==> config.mk <==
export PLATFORM = ihp-sg13g2
export DESIGN_NAME = dac_sample_serializer
export DESIGN_NICKNAME = d
export VERILOG_FILES = /design/src/rtl/dac_pkg.sv /design/src/rtl/sat_counter.sv /design/src/rtl/dac_sample_serializer.sv
export SDC_FILE = /design/constraint.sdc
export NUM_CORES = 1
export LEC_CHECK = 0
export ABC_AREA = 1
export ABC_CLOCK_PERIOD_IN_PS = 2190
export BUFFER_PORTS_ARGS = -buffer_cell sg13g2_buf_2
export CAP_MARGIN = 20
export CORE_MARGIN = 35
export CORE_UTILIZATION = 45
export DETAILED_ROUTE_END_ITERATION = 8
export PLACE_DENSITY = 0.69
export SKIP_LAST_GASP = 1
export SYNTH_ARGS = -nofsm -noshare
export SYNTH_HDL_FRONTEND = slang
export SYNTH_SLANG_ARGS = --single-unit
==> constraint.sdc <==
create_clock -name clk -period 2.19 [get_ports clk]
set_input_delay 0.438 -clock clk [delete_from_list [all_inputs] [get_ports clk]]
set_output_delay 0.438 -clock clk [all_outputs]
set_load 0.01 [all_outputs]
==> src/rtl/dac_pkg.sv <==
// Shared types and helpers for the DAC sample path: buffer state encoding,
// midscale constant, offset-binary conversion and lane extraction.
package dac_pkg;

  localparam int unsigned DEF_LANES    = 4;
  localparam int unsigned DEF_SAMPLE_W = 8;
  localparam int unsigned MAX_SAMPLE_W = 32;
  localparam int unsigned MAX_WORD_W   = 512;

  typedef enum logic {
    BUF_EMPTY  = 1'b0,
    BUF_ACTIVE = 1'b1
  } buf_state_t;

  function automatic logic [MAX_SAMPLE_W-1:0] midscale(input int unsigned width,
                                                       input bit          offset_bin);
    logic [MAX_SAMPLE_W-1:0] m;
    m = '0;
    if (offset_bin) m[width-1] = 1'b1;
    return m;
  endfunction

  // Two's complement to offset binary is a flip of the sample MSB.
  function automatic logic [MAX_SAMPLE_W-1:0] to_offset_bin(input logic [MAX_SAMPLE_W-1:0] x,
                                                            input int unsigned             width);
    logic [MAX_SAMPLE_W-1:0] r;
    r = x;
    r[width-1] = ~x[width-1];
    return r;
  endfunction

  function automatic logic [MAX_SAMPLE_W-1:0] lane_slice(input logic [MAX_WORD_W-1:0] word,
                                                         input int unsigned           idx,
                                                         input int unsigned           width);
    return MAX_SAMPLE_W'(word >> (idx * width));
  endfunction

endpackage

==> src/rtl/sat_counter.sv <==
// Saturating event counter with synchronous clear; clear wins over increment.
module sat_counter #(
  parameter int unsigned WIDTH = 16
) (
  input  logic             clk,
  input  logic             reset,
  input  logic             inc,
  input  logic             clr,
  output logic [WIDTH-1:0] count
);

  always_ff @(posedge clk or posedge reset) begin
    if (reset) begin
      count <= '0;
    end else if (clr) begin
      count <= '0;
    end else if (inc && (count != '1)) begin
      count <= count + WIDTH'(1);
    end
  end

endmodule

==> src/rtl/dac_sample_serializer.sv <==
// Unpacks multi-lane DAC words into one sample per strobe, with optional
// offset-binary output, gapless word reload and underrun handling/statistics.
module dac_sample_serializer
  import dac_pkg::*;
#(
  parameter int unsigned LANES          = DEF_LANES,
  parameter int unsigned SAMPLE_W       = DEF_SAMPLE_W,
  parameter int unsigned OUT_OFFSET_BIN = 1,
  parameter int unsigned CNT_W          = 16
) (
  input  logic                      clk,
  input  logic                      reset,
  input  logic [LANES*SAMPLE_W-1:0] in_data,
  input  logic [LANES-1:0]          in_cw,
  input  logic                      in_valid,
  output logic                      in_ready,
  input  logic                      sample_stb,
  input  logic                      underrun_hold,
  input  logic                      clr_count,
  output logic [SAMPLE_W-1:0]       dac_data,
  output logic                      dac_cw,
  output logic                      dac_valid,
  output logic                      underrun,
  output logic [CNT_W-1:0]          underrun_count
);

  localparam int unsigned WORD_W = LANES * SAMPLE_W;
  localparam int unsigned IDX_W  = $clog2(LANES);
  localparam logic [IDX_W-1:0]    LAST_IDX = IDX_W'(LANES - 1);
  localparam logic [SAMPLE_W-1:0] MID = SAMPLE_W'(midscale(SAMPLE_W, OUT_OFFSET_BIN != 0));

  buf_state_t              state;
  logic [WORD_W-1:0]       buf_data;
  logic [LANES-1:0]        buf_cw;
  logic [IDX_W-1:0]        lane_idx;
  logic                    last_lane;
  logic                    accept;
  logic                    strobe_empty;
  logic [MAX_WORD_W-1:0]   word_ext;
  logic [MAX_SAMPLE_W-1:0] lane_raw;
  logic [SAMPLE_W-1:0]     cur_sample;

  assign last_lane    = (lane_idx == LAST_IDX);
  assign in_ready     = (state == BUF_EMPTY) || (sample_stb && last_lane);
  assign accept       = in_valid && in_ready;
  assign strobe_empty = sample_stb && (state == BUF_EMPTY);

  always_comb begin
    word_ext = '0;
    word_ext[WORD_W-1:0] = buf_data;
    lane_raw = lane_slice(word_ext, 32'(lane_idx), SAMPLE_W);
    if (OUT_OFFSET_BIN != 0) lane_raw = to_offset_bin(lane_raw, SAMPLE_W);
    cur_sample = SAMPLE_W'(lane_raw);
  end

  // A word accepted on the last-lane strobe overrides the drop to EMPTY,
  // which is what keeps back-to-back words bubble-free.
  always_ff @(posedge clk or posedge reset) begin
    if (reset) begin
      state     <= BUF_EMPTY;
      buf_data  <= '0;
      buf_cw    <= '0;
      lane_idx  <= '0;
      dac_data  <= MID;
      dac_cw    <= 1'b0;
      dac_valid <= 1'b0;
      underrun  <= 1'b0;
    end else begin
      dac_valid <= sample_stb;
      underrun  <= 1'b0;
      if (sample_stb) begin
        if (state == BUF_ACTIVE) begin
          dac_data <= cur_sample;
          dac_cw   <= buf_cw[lane_idx];
          if (last_lane) begin
            lane_idx <= '0;
            state    <= BUF_EMPTY;
          end else begin
            lane_idx <= lane_idx + IDX_W'(1);
          end
        end else begin
          underrun <= 1'b1;
          dac_cw   <= 1'b0;
          if (!underrun_hold) dac_data <= MID;
        end
      end
      if (accept) begin
        buf_data <= in_data;
        buf_cw   <= in_cw;
        lane_idx <= '0;
        state    <= BUF_ACTIVE;
      end
    end
  end

  sat_counter #(
    .WIDTH(CNT_W)
  ) u_underrun_cnt (
    .clk  (clk),
    .reset(reset),
    .inc  (strobe_empty),
    .clr  (clr_count),
    .count(underrun_count)
  );

endmodule

==> ihp-sg13g2_excerpts/config.mk <==
# From ihp-sg13g2/config.mk (excerpt)
# A value set with ?= is a default, which the design's own settings replace.
export DONT_USE_CELLS += \
sg13g2_lgcp_1 \
sg13g2_sighold \
sg13g2_slgcp_1 \
sg13g2_dfrbp_2
export CORE_MARGIN ?= 17.5
export PLACE_DENSITY ?= 0.65
export MIN_ROUTING_LAYER    ?= Metal2
export MAX_ROUTING_LAYER    ?= Metal5
==> ihp-sg13g2_excerpts/tech.lef <==
# From ihp-sg13g2/lef/sg13g2_tech.lef (excerpt)
LAYER Metal1
  TYPE ROUTING ;
  DIRECTION HORIZONTAL ;
  PITCH 0.42 ;
  WIDTH 0.16 ;
END Metal1
LAYER Metal2
  TYPE ROUTING ;
  DIRECTION VERTICAL ;
  PITCH 0.48 ;
  WIDTH 0.20 ;
END Metal2
LAYER Metal3
  TYPE ROUTING ;
  DIRECTION HORIZONTAL ;
  PITCH 0.42 ;
  WIDTH 0.20 ;
END Metal3
LAYER Metal4
  TYPE ROUTING ;
  DIRECTION VERTICAL ;
  PITCH 0.48 ;
  WIDTH 0.20 ;
END Metal4
LAYER Metal5
  TYPE ROUTING ;
  DIRECTION HORIZONTAL ;
  PITCH 0.42 ;
  WIDTH 0.20 ;
END Metal5
# From ihp-sg13g2/lef/sg13g2_stdcell.lef (excerpt)
SITE CoreSite
  CLASS CORE ;
  SIZE 0.48 BY 3.78 ;
END CoreSite
==> ihp-sg13g2_excerpts/setRC.tcl <==
# From ihp-sg13g2/setRC.tcl (excerpt)
# Resistance in kohm and capacitance in pF, per um of wire. Final timing uses extracted values instead.
set_layer_rc -layer Metal2 -resistance 2.53519E-03 -capacitance 1.69121E-04
set_layer_rc -layer Metal3 -resistance 1.54329E-03 -capacitance 1.82832E-04
set_layer_rc -layer Metal4 -resistance 6.31424E-04 -capacitance 1.66454E-04
set_layer_rc -layer Metal5 -resistance 6.84051E-04 -capacitance 8.57431E-05
set_wire_rc -signal -resistance 2.07259E-03 -capacitance 1.73072E-04
set_wire_rc -clock -resistance 2.48603E-03 -capacitance 1.44812E-04
==> ihp-sg13g2_excerpts/cells.lib <==
/* An excerpt, not the whole library; the values are those that the flow read. It holds, for a
   selection of cell families, the type with the most total area after synthesis of the first run.
   It also covers part of the worst setup path after synthesis of the first run. Some of that path's
   arcs have their delay table, with only the index points near the path's slews and loads. Other
   cells, attributes and tables are omitted. */
/* ihp-sg13g2/lib/sg13g2_stdcell_typ_1p20V_25C.lib */
library (sg13g2_stdcell_typ_1p20V_25C) {
  delay_model : table_lookup;
  capacitive_load_unit (1,pf);
  leakage_power_unit : "1pW";
  time_unit : "1ns";
  voltage_unit : "1V";
  nom_temperature : 25;
  nom_voltage : 1.2;
  operating_conditions (sg13g2_stdcell_typ_1p20V_25C) {
    process : 1;
    temperature : 25;
    voltage : 1.2;
  }
  lu_table_template (TIMING_DELAY_7x7ds1) {
    variable_1 : input_net_transition;
    variable_2 : total_output_net_capacitance;
  }
  cell (sg13g2_a21oi_1) {
    area : 9.072;
    cell_leakage_power : 114.477;
    pin (Y) {
      direction : "output";
      function : "!((A1*A2)+B1)";
      max_capacitance : 0.3;
    }
    pin (A1) {
      direction : "input";
      capacitance : 0.00301392;
      rise_capacitance : 0.00298592;
      fall_capacitance : 0.00304192;
    }
    pin (A2) {
      direction : "input";
      capacitance : 0.00304949;
      rise_capacitance : 0.00309582;
      fall_capacitance : 0.00300316;
    }
    pin (B1) {
      direction : "input";
      capacitance : 0.00287829;
      rise_capacitance : 0.0029488;
      fall_capacitance : 0.00280779;
    }
  }
  cell (sg13g2_buf_4) {
    area : 14.5152;
    pin (X) {
      direction : "output";
      function : "A";
      max_capacitance : 1.2;
      timing () {
        related_pin : "A";
        timing_sense : positive_unate;
        timing_type : combinational;
        cell_fall (TIMING_DELAY_7x7ds1) {
          index_1 ("0.0186, 0.0966");
          index_2 ("0.001, 0.0936");
          values ( \
            "0.0624446, 0.126646", \
            "0.0998451, 0.165055" \
          );
        }
      }
    }
    pin (A) {
      direction : "input";
      capacitance : 0.00370215;
      rise_capacitance : 0.0038592;
      fall_capacitance : 0.00354511;
    }
  }
  cell (sg13g2_dfrbpq_1) {
    area : 48.9888;
    cell_leakage_power : 510.516;
    pin (Q) {
      direction : "output";
      function : "IQ";
      max_capacitance : 0.3;
      timing () {
        related_pin : "CLK";
        timing_sense : non_unate;
        timing_type : rising_edge;
        cell_rise (TIMING_DELAY_7x7ds1) {
          index_1 ("0.0186, 0.0966");
          index_2 ("0.0234, 0.039, 0.0648");
          values ( \
            "0.221556, 0.264872, 0.336742", \
            "0.259702, 0.303134, 0.374646" \
          );
        }
      }
    }
    pin (CLK) {
      direction : "input";
      capacitance : 0.00276968;
      rise_capacitance : 0.00296935;
      fall_capacitance : 0.00253673;
    }
    pin (D) {
      direction : "input";
      capacitance : 0.00141962;
      rise_capacitance : 0.00140953;
      fall_capacitance : 0.00142972;
    }
    pin (RESET_B) {
      direction : "input";
      capacitance : 0.00508666;
      rise_capacitance : 0.00509659;
      fall_capacitance : 0.00507838;
    }
    ff (IQ,IQN) {
      clear : "RESET_B'";
      clocked_on : "CLK";
      next_state : "D";
    }
  }
  cell (sg13g2_mux2_1) {
    area : 18.144;
    cell_leakage_power : 246.339;
    pin (X) {
      direction : "output";
      function : "(!S*A0)+(S*A1)";
      max_capacitance : 0.3;
    }
    pin (A0) {
      direction : "input";
      capacitance : 0.00278055;
      rise_capacitance : 0.00282301;
      fall_capacitance : 0.00273808;
    }
    pin (A1) {
      direction : "input";
      capacitance : 0.00288461;
      rise_capacitance : 0.0029269;
      fall_capacitance : 0.00284232;
    }
    pin (S) {
      direction : "input";
      capacitance : 0.00505031;
      rise_capacitance : 0.00509659;
      fall_capacitance : 0.00500403;
    }
  }
  cell (sg13g2_nand2_1) {
    area : 7.2576;
    cell_leakage_power : 81.2456;
    pin (Y) {
      direction : "output";
      function : "!(A*B)";
      max_capacitance : 0.3;
      timing () {
        related_pin : "A";
        timing_sense : negative_unate;
        timing_type : combinational;
        cell_fall (TIMING_DELAY_7x7ds1) {
          index_1 ("0.0186, 0.0966, 0.174");
          index_2 ("0.001, 0.0234, 0.039");
          values ( \
            "0.0301493, 0.124142, 0.187883", \
            "0.0529312, 0.165599, 0.230177", \
            "0.0657727, 0.201198, 0.27019" \
          );
        }
      }
    }
    pin (A) {
      direction : "input";
      capacitance : 0.00288593;
      rise_capacitance : 0.00292764;
      fall_capacitance : 0.00284422;
    }
    pin (B) {
      direction : "input";
      capacitance : 0.00297812;
      rise_capacitance : 0.00309603;
      fall_capacitance : 0.0028602;
    }
  }
  cell (sg13g2_nand3_1) {
    area : 9.072;
    pin (Y) {
      direction : "output";
      function : "!(A*B*C)";
      max_capacitance : 0.3;
      timing () {
        related_pin : "A";
        timing_sense : negative_unate;
        timing_type : combinational;
        cell_fall (TIMING_DELAY_7x7ds1) {
          index_1 ("0.0966, 0.174");
          index_2 ("0.001, 0.0234");
          values ( \
            "0.0694206, 0.217081", \
            "0.0856332, 0.252329" \
          );
        }
      }
    }
    pin (A) {
      direction : "input";
      capacitance : 0.00287977;
      rise_capacitance : 0.00291574;
      fall_capacitance : 0.0028438;
    }
    pin (B) {
      direction : "input";
      capacitance : 0.00300949;
      rise_capacitance : 0.00311491;
      fall_capacitance : 0.00290407;
    }
    pin (C) {
      direction : "input";
      capacitance : 0.00297917;
      rise_capacitance : 0.00310025;
      fall_capacitance : 0.00285809;
    }
  }
  cell (sg13g2_nor3_2) {
    area : 16.3296;
    pin (Y) {
      direction : "output";
      function : "!(A+B+C)";
      max_capacitance : 0.6;
      timing () {
        related_pin : "C";
        timing_sense : negative_unate;
        timing_type : combinational;
        cell_rise (TIMING_DELAY_7x7ds1) {
          index_1 ("0.0186, 0.0966, 0.174, 0.3294");
          index_2 ("0.001, 0.0468");
          values ( \
            "0.0462979, 0.253526", \
            "0.0695274, 0.282839", \
            "0.0837911, 0.313448", \
            "0.103388, 0.372808" \
          );
        }
      }
    }
    pin (A) {
      direction : "input";
      capacitance : 0.00575969;
      rise_capacitance : 0.00569391;
      fall_capacitance : 0.00582547;
    }
    pin (B) {
      direction : "input";
      capacitance : 0.0057518;
      rise_capacitance : 0.00575015;
      fall_capacitance : 0.00575344;
    }
    pin (C) {
      direction : "input";
      capacitance : 0.00557185;
      rise_capacitance : 0.00574315;
      fall_capacitance : 0.00540054;
    }
  }
  cell (sg13g2_o21ai_1) {
    area : 9.072;
    cell_leakage_power : 126.64;
    pin (Y) {
      direction : "output";
      function : "!((A1+A2)*B1)";
      max_capacitance : 0.3;
    }
    pin (A1) {
      direction : "input";
      capacitance : 0.00337155;
      rise_capacitance : 0.00346418;
      fall_capacitance : 0.00327892;
    }
    pin (A2) {
      direction : "input";
      capacitance : 0.0033406;
      rise_capacitance : 0.00352754;
      fall_capacitance : 0.00315366;
    }
    pin (B1) {
      direction : "input";
      capacitance : 0.00320963;
      rise_capacitance : 0.00329962;
      fall_capacitance : 0.00311964;
    }
  }
}
# ---- Word-level counts from Yosys, hierarchy flattened
# Index checks and enable logic that the tools add are counted.
dict set report word_totals {
  regBits 66
  inputBits 42
  elab_cells 45
}
dict set report op_classes {
  add_sub_neg 2
  magnitude_cmp 1
  eq_ne 3
  n_shift 1
  muxes 17
  n_bitwise 2
  n_reduce_logical 10
}
# operator n
set op_table {}
lappend op_table {{$mux 16} 2}
lappend op_table {{$shr 32x5->8} 1}
lappend op_table {{$add 16x1->16 const B} 1}
lappend op_table {{$mux 8} 2}
lappend op_table {{$ne 16x16->1 const B} 1}
lappend op_table {{$mux 1} 8}
lappend op_table {{$mux 2} 4}
lappend op_table {{$reduce_bool 2->1} 3}
lappend op_table {{$logic_and 1x1->1} 4}
lappend op_table {{$reduce_and 2->1} 2}
lappend op_table {{$lt 2x3->1 const B} 1}
lappend op_table {{$add 2x1->2 const B} 1}
lappend op_table {{$bmux 1 s2} 1}
lappend op_table {{$eq 2x2->1 const B} 1}
lappend op_table {{$ne 2x1->1 const B} 1}
lappend op_table {{$not 1->1} 2}
lappend op_table {{$logic_or 1x1->1} 1}

# ---- Logic depth before layout (Yosys ltp)
# Gate-level depths: netlist of the first run.
dict set report logic_depth {
  word_depth 6
  ltp_mapped 12
  mapped_depth_nobuf 12
}

# ---- By module
# A second synthesis of the first run with hierarchy kept.
dict set report unflattened {
  hier_cells 426
  area_unflattened_um2 6087.3
}
# module n_inst cells_per_inst area_per_inst_um2 seq_area_each_um2
set by_module_without_submodules {}
lappend by_module_without_submodules {dac_sample_serializer 1 298 4398.1 2449.4}
lappend by_module_without_submodules {sat_counter 1 128 1689.2 783.8}

# ---- Worst setup path after synthesis of the first run
# OpenSTA, ideal clock, no wires.
dict set report synth_path {
  path_type {register to register}
  from {register u_underrun_cnt.count[0]}
  to {register u_underrun_cnt.count[3]}
  arrival_time_ps 1509
  required_ps 2071
  slack_ps 562
  stages_incl_launch_ff 13
  n_path_buf 1
  period_less_slack_ps 1628
  path_cell_list {dfrbpq_1 nand2_2 nor3_2 nand4_1 nor3_2 nand4_1 nor3_2 nand3_1 nand2_2 nand2_2 buf_4 nand2_1 nand2_1}
}
dict set report synth_via {
  elab_chain_cells 3
}
# element line_no
set synth_lines {}
lappend synth_lines {{start: declaration} sat_counter.sv:9} ;# output logic [WIDTH-1:0] count
lappend synth_lines {{start signal: assignment} sat_counter.sv:18} ;# count <= count + WIDTH'(1);
lappend synth_lines {{$add 16x1->16 or $ne 16x16->1 (tied branches)} {sat_counter.sv:18, sat_counter.sv:17}}
lappend synth_lines {{$mux 16 or $logic_and 1x1->1 (tied branches)} sat_counter.sv:17} ;# end else if (inc && (count != '1)) begin
lappend synth_lines {{$mux 16 or $reduce_bool 2->1 (tied branches)} -}
# Several ways; a longest one is shown, not always the timed one. The select of a mux whose other input is x is not followed.
# A chain may end at the register's enable or synchronous reset.

# ---- Worst setup path after layout of the first run
dict set report layout_path {
  from {register u_underrun_cnt.count[0]}
  to {register u_underrun_cnt.count[1]}
}
# Same word-level chain as after synthesis.

# ---- Cells and area after synthesis of the first run, for the excerpt's cell types
# cell n area_um2
set synth_cell_usage {}
lappend synth_cell_usage {dfrbpq_1 66 3233.3}
lappend synth_cell_usage {mux2_1 27 489.9}
lappend synth_cell_usage {nand2_1 37 268.5}
lappend synth_cell_usage {a21oi_1 24 217.7}
lappend synth_cell_usage {o21ai_1 22 199.6}
lappend synth_cell_usage {nand3_1 17 154.2}
lappend synth_cell_usage {nor3_2 3 49.0}
lappend synth_cell_usage {buf_4 1 14.5}
lappend synth_cell_usage {{other types (13)} 115 901.4}
lappend synth_cell_usage {{all cells} 312 5528.1}

# ---- Worst setup path after synthesis of the first run, arc by arc
# OpenSTA, ideal clock, no wires.
dict set report synth_launch {
  path_type {register to register}
  launch_clock_arrival_ns 0.0000
}
# cell pins edge_in_out input_slew_ns load_cap_pF cell_delay_ns
set synth_path_arcs {}
lappend synth_path_arcs {dfrbpq_1 {CLK -> Q} {rise -> rise} 0.0000 0.0282 0.2256}
lappend synth_path_arcs {nand2_2 {A -> Y} {rise -> fall} 0.1222 0.0105 0.0793}
lappend synth_path_arcs {nor3_2 {C -> Y} {fall -> rise} 0.0603 0.0118 0.1085}
lappend synth_path_arcs {nand4_1 {A -> Y} {rise -> fall} 0.1146 0.0111 0.1728}
lappend synth_path_arcs {nor3_2 {C -> Y} {fall -> rise} 0.1649 0.0118 0.1360}
lappend synth_path_arcs {nand4_1 {A -> Y} {rise -> fall} 0.1287 0.0138 0.2009}
lappend synth_path_arcs {nor3_2 {C -> Y} {fall -> rise} 0.1938 0.0089 0.1269}
lappend synth_path_arcs {nand3_1 {A -> Y} {rise -> fall} 0.1162 0.0083 0.1235}
lappend synth_path_arcs {nand2_2 {A -> Y} {fall -> rise} 0.1057 0.0229 0.0847}
lappend synth_path_arcs {nand2_2 {A -> Y} {rise -> fall} 0.0703 0.0149 0.0764}
lappend synth_path_arcs {buf_4 {A -> X} {fall -> fall} 0.0664 0.0284 0.1046}
lappend synth_path_arcs {nand2_1 {A -> Y} {fall -> rise} 0.0377 0.0029 0.0338}
lappend synth_path_arcs {nand2_1 {A -> Y} {rise -> fall} 0.0309 0.0014 0.0356}
dict set report synth_capture {
  arrival_time_ns 1.5085
  required_ns 2.0707
  slack_ns 0.5622
}

==> metrics.txt, run 1 <==
Root Driver buf_4; setup ws final ~0.22 ns; global-route wire length before repair approximately 17 mm; tapcell count 0; crit path launch type flip-flop; post-DR wirelength/cell between 20 and 30 um; Die W roughly 180 um; H-Tree Depth 4; crit-path leading delay family simple AND/OR/NAND/NOR gates; Max Cap Violations 0; Post-Syn Instances 312; Reg clk slew, reported paths about 0.030 ns; max-fanout violation count 1; largest net degree at the start of global routing 17; Max rail drop VDD 13.3 mV; Core ar. ~0.012 mm2; highest clock rate between 500 and 600 MHz; gpl congestion ~0.53; Antenna Violating Nets Remaining 0; Fillers 642; Die Ht roughly 180 um; YS warnings 1; vias approximately 2,400; Post-CTS Setup Bufs 0; ANT cells 0; total clock sinks 66; slowest stage cell on the critical path dfrbpq_1; CP Capture Type flip-flop; number of cells on the critical path 12; post-route minimum period 1.97 ns; sequential cell area between 0.003 and 0.004 mm2; Arrival @ worst endpoint 2.19 ns; Simple-Gate Fraction of Synth Area 0.181; share of post-route cells with drive strength above 1 0.214; R2R cell count 12; Tcrit/Tclk final 0.902; pre-CTS setup slack roughly 0.25 ns; Remaining DRCs 0; XOR/XNOR Fraction of Synth Area 0; RSZ-0062 raised after global routing no; multi-input gate area in the final layout about 0.002 mm2; I/O Pins 70; Slew headroom 0.879; Clock Path Buffers 2; Mapped Nets roughly 350; mux contribution to synthesized area 0.0886; hpwl dp 9.21 mm; GRT Overall Usage 0.0474; CTS Buf Count 17; Starting Density 0.473; compound-gate portion of the synthesized area 0.0977; crit-path cells nand2_2, nor3_2, nand4_1, nor3_2, nand4_1, nor3_2, nand3_1, nand2_2, nand2_2, buf_1, nand2_1, nand2_1; violation count after the first detailed-routing iteration 78; post-synthesis register bit count 66; CTS Hold Bufs 0; worst path required time 2.40 ns; CP Class reg2reg; worst min path class in2reg; outcome finished, violations left; Area Growth Syn to Fin 21.9%; Layout Skew between 0.002 and 0.003 ns; CP bufs+invs 1; Setup TNS 0 ns; row count 28; largest family of logic cells by synthesized area simple AND/OR/NAND/NOR gates; failing checks max-fanout violations; CP peak stage delay between 0.2 and 0.25 ns; Inst Count DP a little under 400; Finished Layout Cells roughly 430; register area share after synthesis 0.585; post_cts resized 0; initial antenna violation count 0; PD cells around 600 mW/mm2; Nets 459; Die ar. around 0.033 mm2; number of port buffers 69; Detailed Route WL ~11 mm; CTS tree done; Netlist cell types 21; cell count of the worst hold path 1; area of the mapped netlist 0.00553 mm2; later-pin clock latency in the skew report ~0.33 ns; critical path peak fanout 8; Vias/cell 5.70; LEAKAGE ~350 nW; final hold vios 0; Pre-antenna DRT Iters 4; gr ovfl total 0; final setup vio count 0; actual slew at the worst max-slew pin about 0.30 ns; fin. max-slew vios 0; vias in the first global route 2,521; syn_area_per_cell 17.7 um2
==> synthesized netlist by cell type (all sizes together) <==
cell,number,area share
buf,12,0.017
and2,7,0.011
dfrbpq,66,0.58
nor2,26,0.034
a21o,2,0.0046
nand3,17,0.028
nor4,1,0.0020
nand4,3,0.0059
a22oi,9,0.018
nand2,40,0.054
o21ai,22,0.036
nor2b,2,0.0033
inv,31,0.031
nor3,16,0.030
nand2b,7,0.011
mux2,27,0.089
a21oi,24,0.039
==> area by class of cell <==
| cell class | instances | share of cell area |
|---|---|---|
| sequential | 66 | 0.480 |
| multi-input combinational | 203 | 0.301 |
| inverter | 31 | 0.0250 |
| clock buffer | 17 | 0.0582 |
| timing repair buffer | 98 | 0.124 |
| clock inverter | 14 | 0.0113 |
==> kinds of logic after synthesis <==
logic type / Yosys count
simple gates: 119
flops: 66
compound gates: 57
buf+inv: 43
mux: 27
==> report_power, final <==
group          internal (mW)  total, mW  switching (mW)
logic                  0.397      0.795           0.398
clock network          0.569      0.907           0.338
registers               2.21       2.35           0.138
total                   3.18       4.05           0.875
==> worst paths after layout <==
path	from	to	slack, ns
max	u_underrun_cnt.count[0]$_DFFE_PP0P_	u_underrun_cnt.count[1]$_DFFE_PP0P_	0.22
min	sample_stb	dac_valid$_DFF_PP0_	0.21
max reg2reg	u_underrun_cnt.count[0]$_DFFE_PP0P_	u_underrun_cnt.count[1]$_DFFE_PP0P_	0.22
min reg2reg	dac_data[3]$_DFFE_PP0P_	dac_data[3]$_DFFE_PP0P_	0.29
max in group asynchronous	reset	buf_data[31]$_DFFE_PP0P_	1.20
min in group asynchronous	reset	underrun$_DFF_PP0_	0.46
==> per-stage QoR <==
step                area [um2]   util  hold slack, ns  power, mW
finish                    6740  0.577           0.210       4.05
CTS                       6740  0.577           0.198       4.09
global route              6740  0.577           0.180       4.26
floorplan                 5530      -           0.269       2.89
detailed placement        6270  0.536           0.283       3.17
global placement          6270  0.536           0.278       3.15
==> layout by cell type, fill, tap and decap left out, types with 13 or more instances in the layout <==
cell       n
a21oi_1   24
buf_1     29
buf_2     69
buf_8     16
dfrbpq_1  66
inv_1     45
mux2_1    27
nand2_1   37
nand3_1   17
nor2_1    26
nor3_1    13
o21ai_1   22
==> registers in the layout, indices dropped and copies added, names as in the netlist <==
register,flops
state,1
underrun,1
u_underrun_cnt.count,16
dac_valid,1
buf_cw,4
dac_cw,1
buf_data,32
dac_data,8
lane_idx,2
==> per-layer routing <==
| layer | vias to the layer above | GRT usage | wire, um |
|---|---|---|---|
| Metal5 | - | 0 | 0 |
| Metal4 | 0 | 0 | 191 |
| Metal2 | 1070 | 0.113 | 5820 |
| Metal1 | 1324 | - | - |
| Metal3 | 51 | 0.0800 | 5330 |
No activity file was read; power rests on OpenSTA's default activity.
==> run 2: changes to the inputs <==
--- a/config.mk
+++ b/config.mk
@@ -11,6 +11,7 @@
 export CAP_MARGIN = 20
 export CORE_MARGIN = 35
 export CORE_UTILIZATION = 45
+export CTS_BUF_LIST = sg13g2_buf_8
 export DETAILED_ROUTE_END_ITERATION = 8
 export PLACE_DENSITY = 0.69
 export SKIP_LAST_GASP = 1
==> run 2 against run 1 <==
  * The flow still finishes with violations (max-fanout violations)
  * Cell count unchanged
  * Fmax about the same
  * Sequential power about the same
  * Clock power up 2%
  * Critical path type unchanged
  * Critical endpoint unchanged
==> metrics.txt, run 2 (synthesized netlist as in run 1, its figures left out) <==
outcome finished, violations left; CTS Buf Count 17; Antenna Violating Nets Remaining 0; final hold vios 0; Layout Skew 0.00271 ns; vias 2,449; R2R cell count 12; WHS Endpoint dac_data[3]$_DFFE_PP0P_; total clock sinks 66; Die ar. 0.0327 mm2; max FFs per register 32; Die Ht around 180 um; Remaining DRCs 0; worst min path class reg2reg; cell count of the worst hold path 2; slowest stage cell on the critical path dfrbpq_1; Final Cell Area between 0.006 and 0.007 mm2; placed cell area roughly 0.0063 mm2; critical path peak fanout 8; Slew headroom 0.879; violation count after the first detailed-routing iteration 76; Reg clk slew, reported paths 0.03 ns; initial antenna violation count 0; Critical R2R Launch u_underrun_cnt.count[0]$_DFFE_PP0P_; Inst Count DP 398; share of post-route cells with drive strength above 1 0.214; CP peak stage delay ~0.24 ns; RSZ-0062 raised after global routing no; Core ar. roughly 0.012 mm2; register-to-register setup slack 0.22 ns; Finished Layout Cells 429; Root Driver buf_8; highest clock rate 507 MHz; post_cts resized 0; Starting Density 0.473; Fillers 640; Arrival @ worst endpoint 2.08 ns; gpl congestion 0.529; Max rail drop VDD around 15 mV; most common cell after layout, fill and taps aside buf_2; row count 28; Setup TNS 0 ns; H-Tree Depth 4; crit-path cells nand2_2, nor3_2, nand4_1, nor3_2, nand4_1, nor3_2, nand3_1, nand2_2, nand2_2, buf_1, nand2_1, nand2_1; Nets between 400 and 500; Vias/cell about 5.7; vias in the first global route roughly 2,500; Pwr Total just over 4 mW; largest net degree at the start of global routing 17; Pre-antenna DRT Iters 4; largest registers buf_data: 32 flops, u_underrun_cnt.count: 16 flops, dac_data: 8 flops; Detailed Route WL about 11 mm; hpwl dp 9.21 mm; post-DR wirelength/cell ~26 um; number of port buffers a little under 70; fin. max-slew vios 0; hold wc startpoint dac_data[3]$_DFFE_PP0P_; CP Class reg2reg; Tcrit/Tclk final 0.901; worst path required time about 2.3 ns; Die W about 180 um; gr ovfl total 0; register with the most flip-flops buf_data; CTS Hold Bufs 0; later-pin clock latency in the skew report 0.22 ns; crit path launch type flip-flop; LEAKAGE between 300 and 400 nW; Area Growth Syn to Fin 22.0%; failing checks max-fanout violations; max-fanout violation count 1; CTS tree done; global-route wire length before repair between 15 and 20 mm; Max Cap Violations 0; final setup vio count 0; Clock Path Buffers 2; post-route minimum period slightly below 2 ns; PD cells roughly 600 mW/mm2; CP Capture Type flip-flop; Post-CTS Setup Bufs 0; GRT Overall Usage 0.0474; FF-to-FF End u_underrun_cnt.count[1]$_DFFE_PP0P_; ANT cells 0; actual slew at the worst max-slew pin 0.303 ns; tapcell count 0; most frequent cells in the layout buf_2 (69), dfrbpq_1 (66), inv_1 (45), nand2_1 (37), buf_1 (29); I/O Pins 70
[run 2: layer usage]
metal	wire, um	track usage	share of wire	vias to the layer above
Metal4	183	0	0.016	0
Metal2	5820	0.113	0.51	1075
Metal1	-	-	-	1325
Metal3	5340	0.0800	0.47	49
Metal5	0	0	0	-
[run 2: worst max path at each step]
| stage | slack, ns | from | to | depth (start not counted) |
|---|---|---|---|---|
| after floorplan | 0.39 | reset | buf_cw[0]$_DFFE_PP0P_ | 1 |
| after global placement | 0.36 | u_underrun_cnt.count[0]$_DFFE_PP0P_ | u_underrun_cnt.count[2]$_DFFE_PP0P_ | 12 |
| after detailed placement | 0.25 | u_underrun_cnt.count[0]$_DFFE_PP0P_ | u_underrun_cnt.count[1]$_DFFE_PP0P_ | 12 |
| after CTS | 0.23 | u_underrun_cnt.count[0]$_DFFE_PP0P_ | u_underrun_cnt.count[1]$_DFFE_PP0P_ | 12 |
| after global routing | 0.03 | u_underrun_cnt.count[0]$_DFFE_PP0P_ | u_underrun_cnt.count[2]$_DFFE_PP0P_ | 12 |
| final | 0.22 | u_underrun_cnt.count[0]$_DFFE_PP0P_ | u_underrun_cnt.count[1]$_DFFE_PP0P_ | 12 |
[run 2: metrics by stage]
step	hold slack, ns	util	setup WS [ns]
2_1_floorplan	0.269	-	0.390
3_3_place_gp	0.278	0.536	0.357
3_5_place_dp	0.283	0.536	0.254
4_1_cts	0.292	0.577	0.230
5_1_grt	0.299	0.577	0.0281
6_report	0.289	0.577	0.217
[run 2: worst max-delay path, delay by kind of cell, from the launching register on]
kind	cells	cell delay, ns
buffers and inverters	1	0.18
DFF	1	0.24
and+or+nand+nor	11	1.45
[run 2: power by group]
| group | internal, mW | switching, mW |
|---|---|---|
| Clock | 0.582 | 0.338 |
| Combinational | 0.397 | 0.398 |
| Sequential | 2.21 | 0.138 |
| Total | 3.19 | 0.875 |
[run 2: area by class of cell]
class / instances / area (um2) / share of cell area
Inverter: 31 / 169 / 0.0250
Timing Repair Buffer: 98 / 836 / 0.124
Clock inverter: 14 / 76.2 / 0.0113
Sequential cell: 66 / 3230 / 0.479
Multi-Input combinational cell: 203 / 2030 / 0.301
Clock buffer: 17 / 401 / 0.0594
==> run 3: changes to the inputs <==
--- a/config.mk
+++ b/config.mk
@@ -7,13 +7,15 @@
 export LEC_CHECK = 0
 export ABC_AREA = 1
 export ABC_CLOCK_PERIOD_IN_PS = 2190
-export BUFFER_PORTS_ARGS = -buffer_cell sg13g2_buf_2
 export CAP_MARGIN = 20
+export CELL_PAD_IN_SITES_DETAIL_PLACEMENT = 0
+export CELL_PAD_IN_SITES_GLOBAL_PLACEMENT = 1
 export CORE_MARGIN = 35
 export CORE_UTILIZATION = 45
 export CTS_BUF_LIST = sg13g2_buf_8
 export DETAILED_ROUTE_END_ITERATION = 8
-export PLACE_DENSITY = 0.69
+export DONT_BUFFER_PORTS = 1
+export PLACE_DENSITY_LB_ADDON = 0.1
 export SKIP_LAST_GASP = 1
 export SYNTH_ARGS = -nofsm -noshare
 export SYNTH_HDL_FRONTEND = slang
==> run 3 against run 2 <==
  * The run still ends with max-fanout violations unresolved
  * Non-clock buffer count down 66
  * Wire length down 1.4%
  * Critical path depth unchanged
  * Cell count down 15%
  * Die area unchanged
  * Clock skew about the same
  * Register-to-register slack better by 0.04 ns
  * Global-route usage about the same
  * Combinational power down 13%
  * Fmax up 1.9%
  * Utilization down 5.1 points
  * Cell area down 8.9%
==> metrics.txt, run 3 (synthesized netlist as in run 1, its figures left out) <==
post-DR wirelength/cell 30.8 um; LEAKAGE 377 nW; Arrival @ worst endpoint 2.04 ns; Tcrit/Tclk final 0.884; actual slew at the worst max-slew pin 0.289 ns; Core ar. roughly 0.012 mm2; Root Driver buf_8; Setup TNS 0 ns; tapcell count 0; fin. max-slew vios 0; most common cell after layout, fill and taps aside dfrbpq_1; CP Class reg2reg; Finished Core Util 0.526; gr ovfl total 0; global-route wire length before repair roughly 17 mm; Metal3 WL between 4 and 5 mm; row count 28; critical path peak fanout 8; max-fanout violation count 1; Max Cap Violations 0; CTS Hold Bufs 0; I/O Pins 70; CTS tree done; worst min path class in2reg; highest clock rate between 500 and 600 MHz; hpwl dp 9.04 mm; later-pin clock latency in the skew report 0.22 ns; crit-path cells nand2_2, nor3_2, nand4_1, nor3_2, nand4_1, nor3_2, nand3_1, nand2_2, nand2_2, buf_2, nand2_1, nand2_1; violation count after the first detailed-routing iteration 95; Vias/cell 6.04; Metal2 WL between 6 and 7 mm; Pre-antenna DRT Iters 4; crit path launch type flip-flop; outcome finished, violations left; H-Tree Depth 4; slowest stage cell on the critical path dfrbpq_1; Fillers around 660; final hold vios 0; Reg clk slew, reported paths 0.03 ns; vias in the first global route between 2,000 and 2,500; PD cells between 600 and 700 mW/mm2; Die Ht approximately 180 um; RSZ-0062 raised after global routing no; vias around 2,200; Slew headroom 0.885; ANT cells 0; largest registers buf_data: 32 flops, u_underrun_cnt.count: 16 flops, dac_data: 8 flops; Die ar. 0.0327 mm2; register with the most flip-flops buf_data; Area Growth Syn to Fin 11.2%; Post-CTS Setup Bufs 0; gpl congestion roughly 0.5; number of port buffers 0; CP peak stage delay between 0.2 and 0.3 ns; initial antenna violation count 0; Nets roughly 390; post_cts resized 0; post-route minimum period 1.94 ns; Inst Count DP ~330; Remaining DRCs 0; Finished Layout Cells between 300 and 400; Max rail drop VDD approximately 7.5 mV; Clock Path Buffers 2; worst path required time 2.30 ns; length of routed Metal4 wiring 106 um; GRT Overall Usage 0.0474; max FFs per register 32; Antenna Violating Nets Remaining 0; Starting Density 0.473; CTS Buf Count 17; CP Capture Type flip-flop; final setup vio count 0; Layout Skew around 0.0030 ns; Die W about 180 um; failing checks max-fanout violations; Detailed Route WL about 11 mm; largest net degree at the start of global routing 17; most frequent cells in the layout dfrbpq_1 (66), inv_1 (45), nand2_1 (37), buf_1 (29), mux2_1 (27); total clock sinks 66; share of post-route cells with drive strength above 1 0.0716
## run 3: worst max-delay path: cells and delay by family, from the launching register on
| family | cells | cell delay [ns] |
|---|---|---|
| buf+inv | 1 | 0.15 |
| simple gates | 11 | 1.40 |
| flops | 1 | 0.27 |
## run 3: area by class of cell
class                           instances  area [um2]  share of cell area
Sequential cell                        66        3230               0.526
Clock buffer                           17         401              0.0652
Clock inverter                         14        76.2              0.0124
Multi-Input combinational cell        203        2030               0.330
Timing Repair Buffer                   32         238              0.0387
Inverter                               31         169              0.0274
## run 3: power breakdown
group / switching [mW] / total (mW) / internal (mW)
Sequential: 0.168 / 2.38 / 2.21
Clock: 0.355 / 0.938 / 0.583
Combinational: 0.349 / 0.689 / 0.341
Total: 0.872 / 4.01 / 3.14
## run 3: path summary, 6_finish.rpt
path / startpoint / to / slack, ns / depth (start not counted)
setup / recovery: u_underrun_cnt.count[0]$_DFFE_PP0P_ / u_underrun_cnt.count[8]$_DFFE_PP0P_ / 0.25 / 12
hold / removal: sample_stb / dac_valid$_DFF_PP0_ / 0.24 / 0
setup reg to reg: u_underrun_cnt.count[0]$_DFFE_PP0P_ / u_underrun_cnt.count[8]$_DFFE_PP0P_ / 0.25 / 12
hold reg to reg: buf_data[1]$_DFFE_PP0P_ / buf_data[1]$_DFFE_PP0P_ / 0.29 / 2
max in group asynchronous: reset / u_underrun_cnt.count[5]$_DFFE_PP0P_ / 1.16 / 3
min in group asynchronous: reset / buf_data[23]$_DFFE_PP0P_ / 0.53 / 1
## run 3: stage by stage
stage,total power [mW],worst slack [ns],area (um2),hold WS (ns)
after floorplan,2.89,0.390,5530,0.269
after global placement,3.10,0.330,5670,0.289
after detailed placement,3.11,0.265,5670,0.293
after CTS,4.06,0.237,6150,0.232
after global routing,4.21,0.00757,6150,0.221
final,4.01,0.254,6150,0.244
## run 3: routing by layer
metal   vias up  part of all wire  GRT usage
Metal4        0            0.0095          0
Metal1     1195                 -          -
Metal3       18              0.42     0.0716
Metal5        -                 0          0
Metal2      978              0.57      0.123
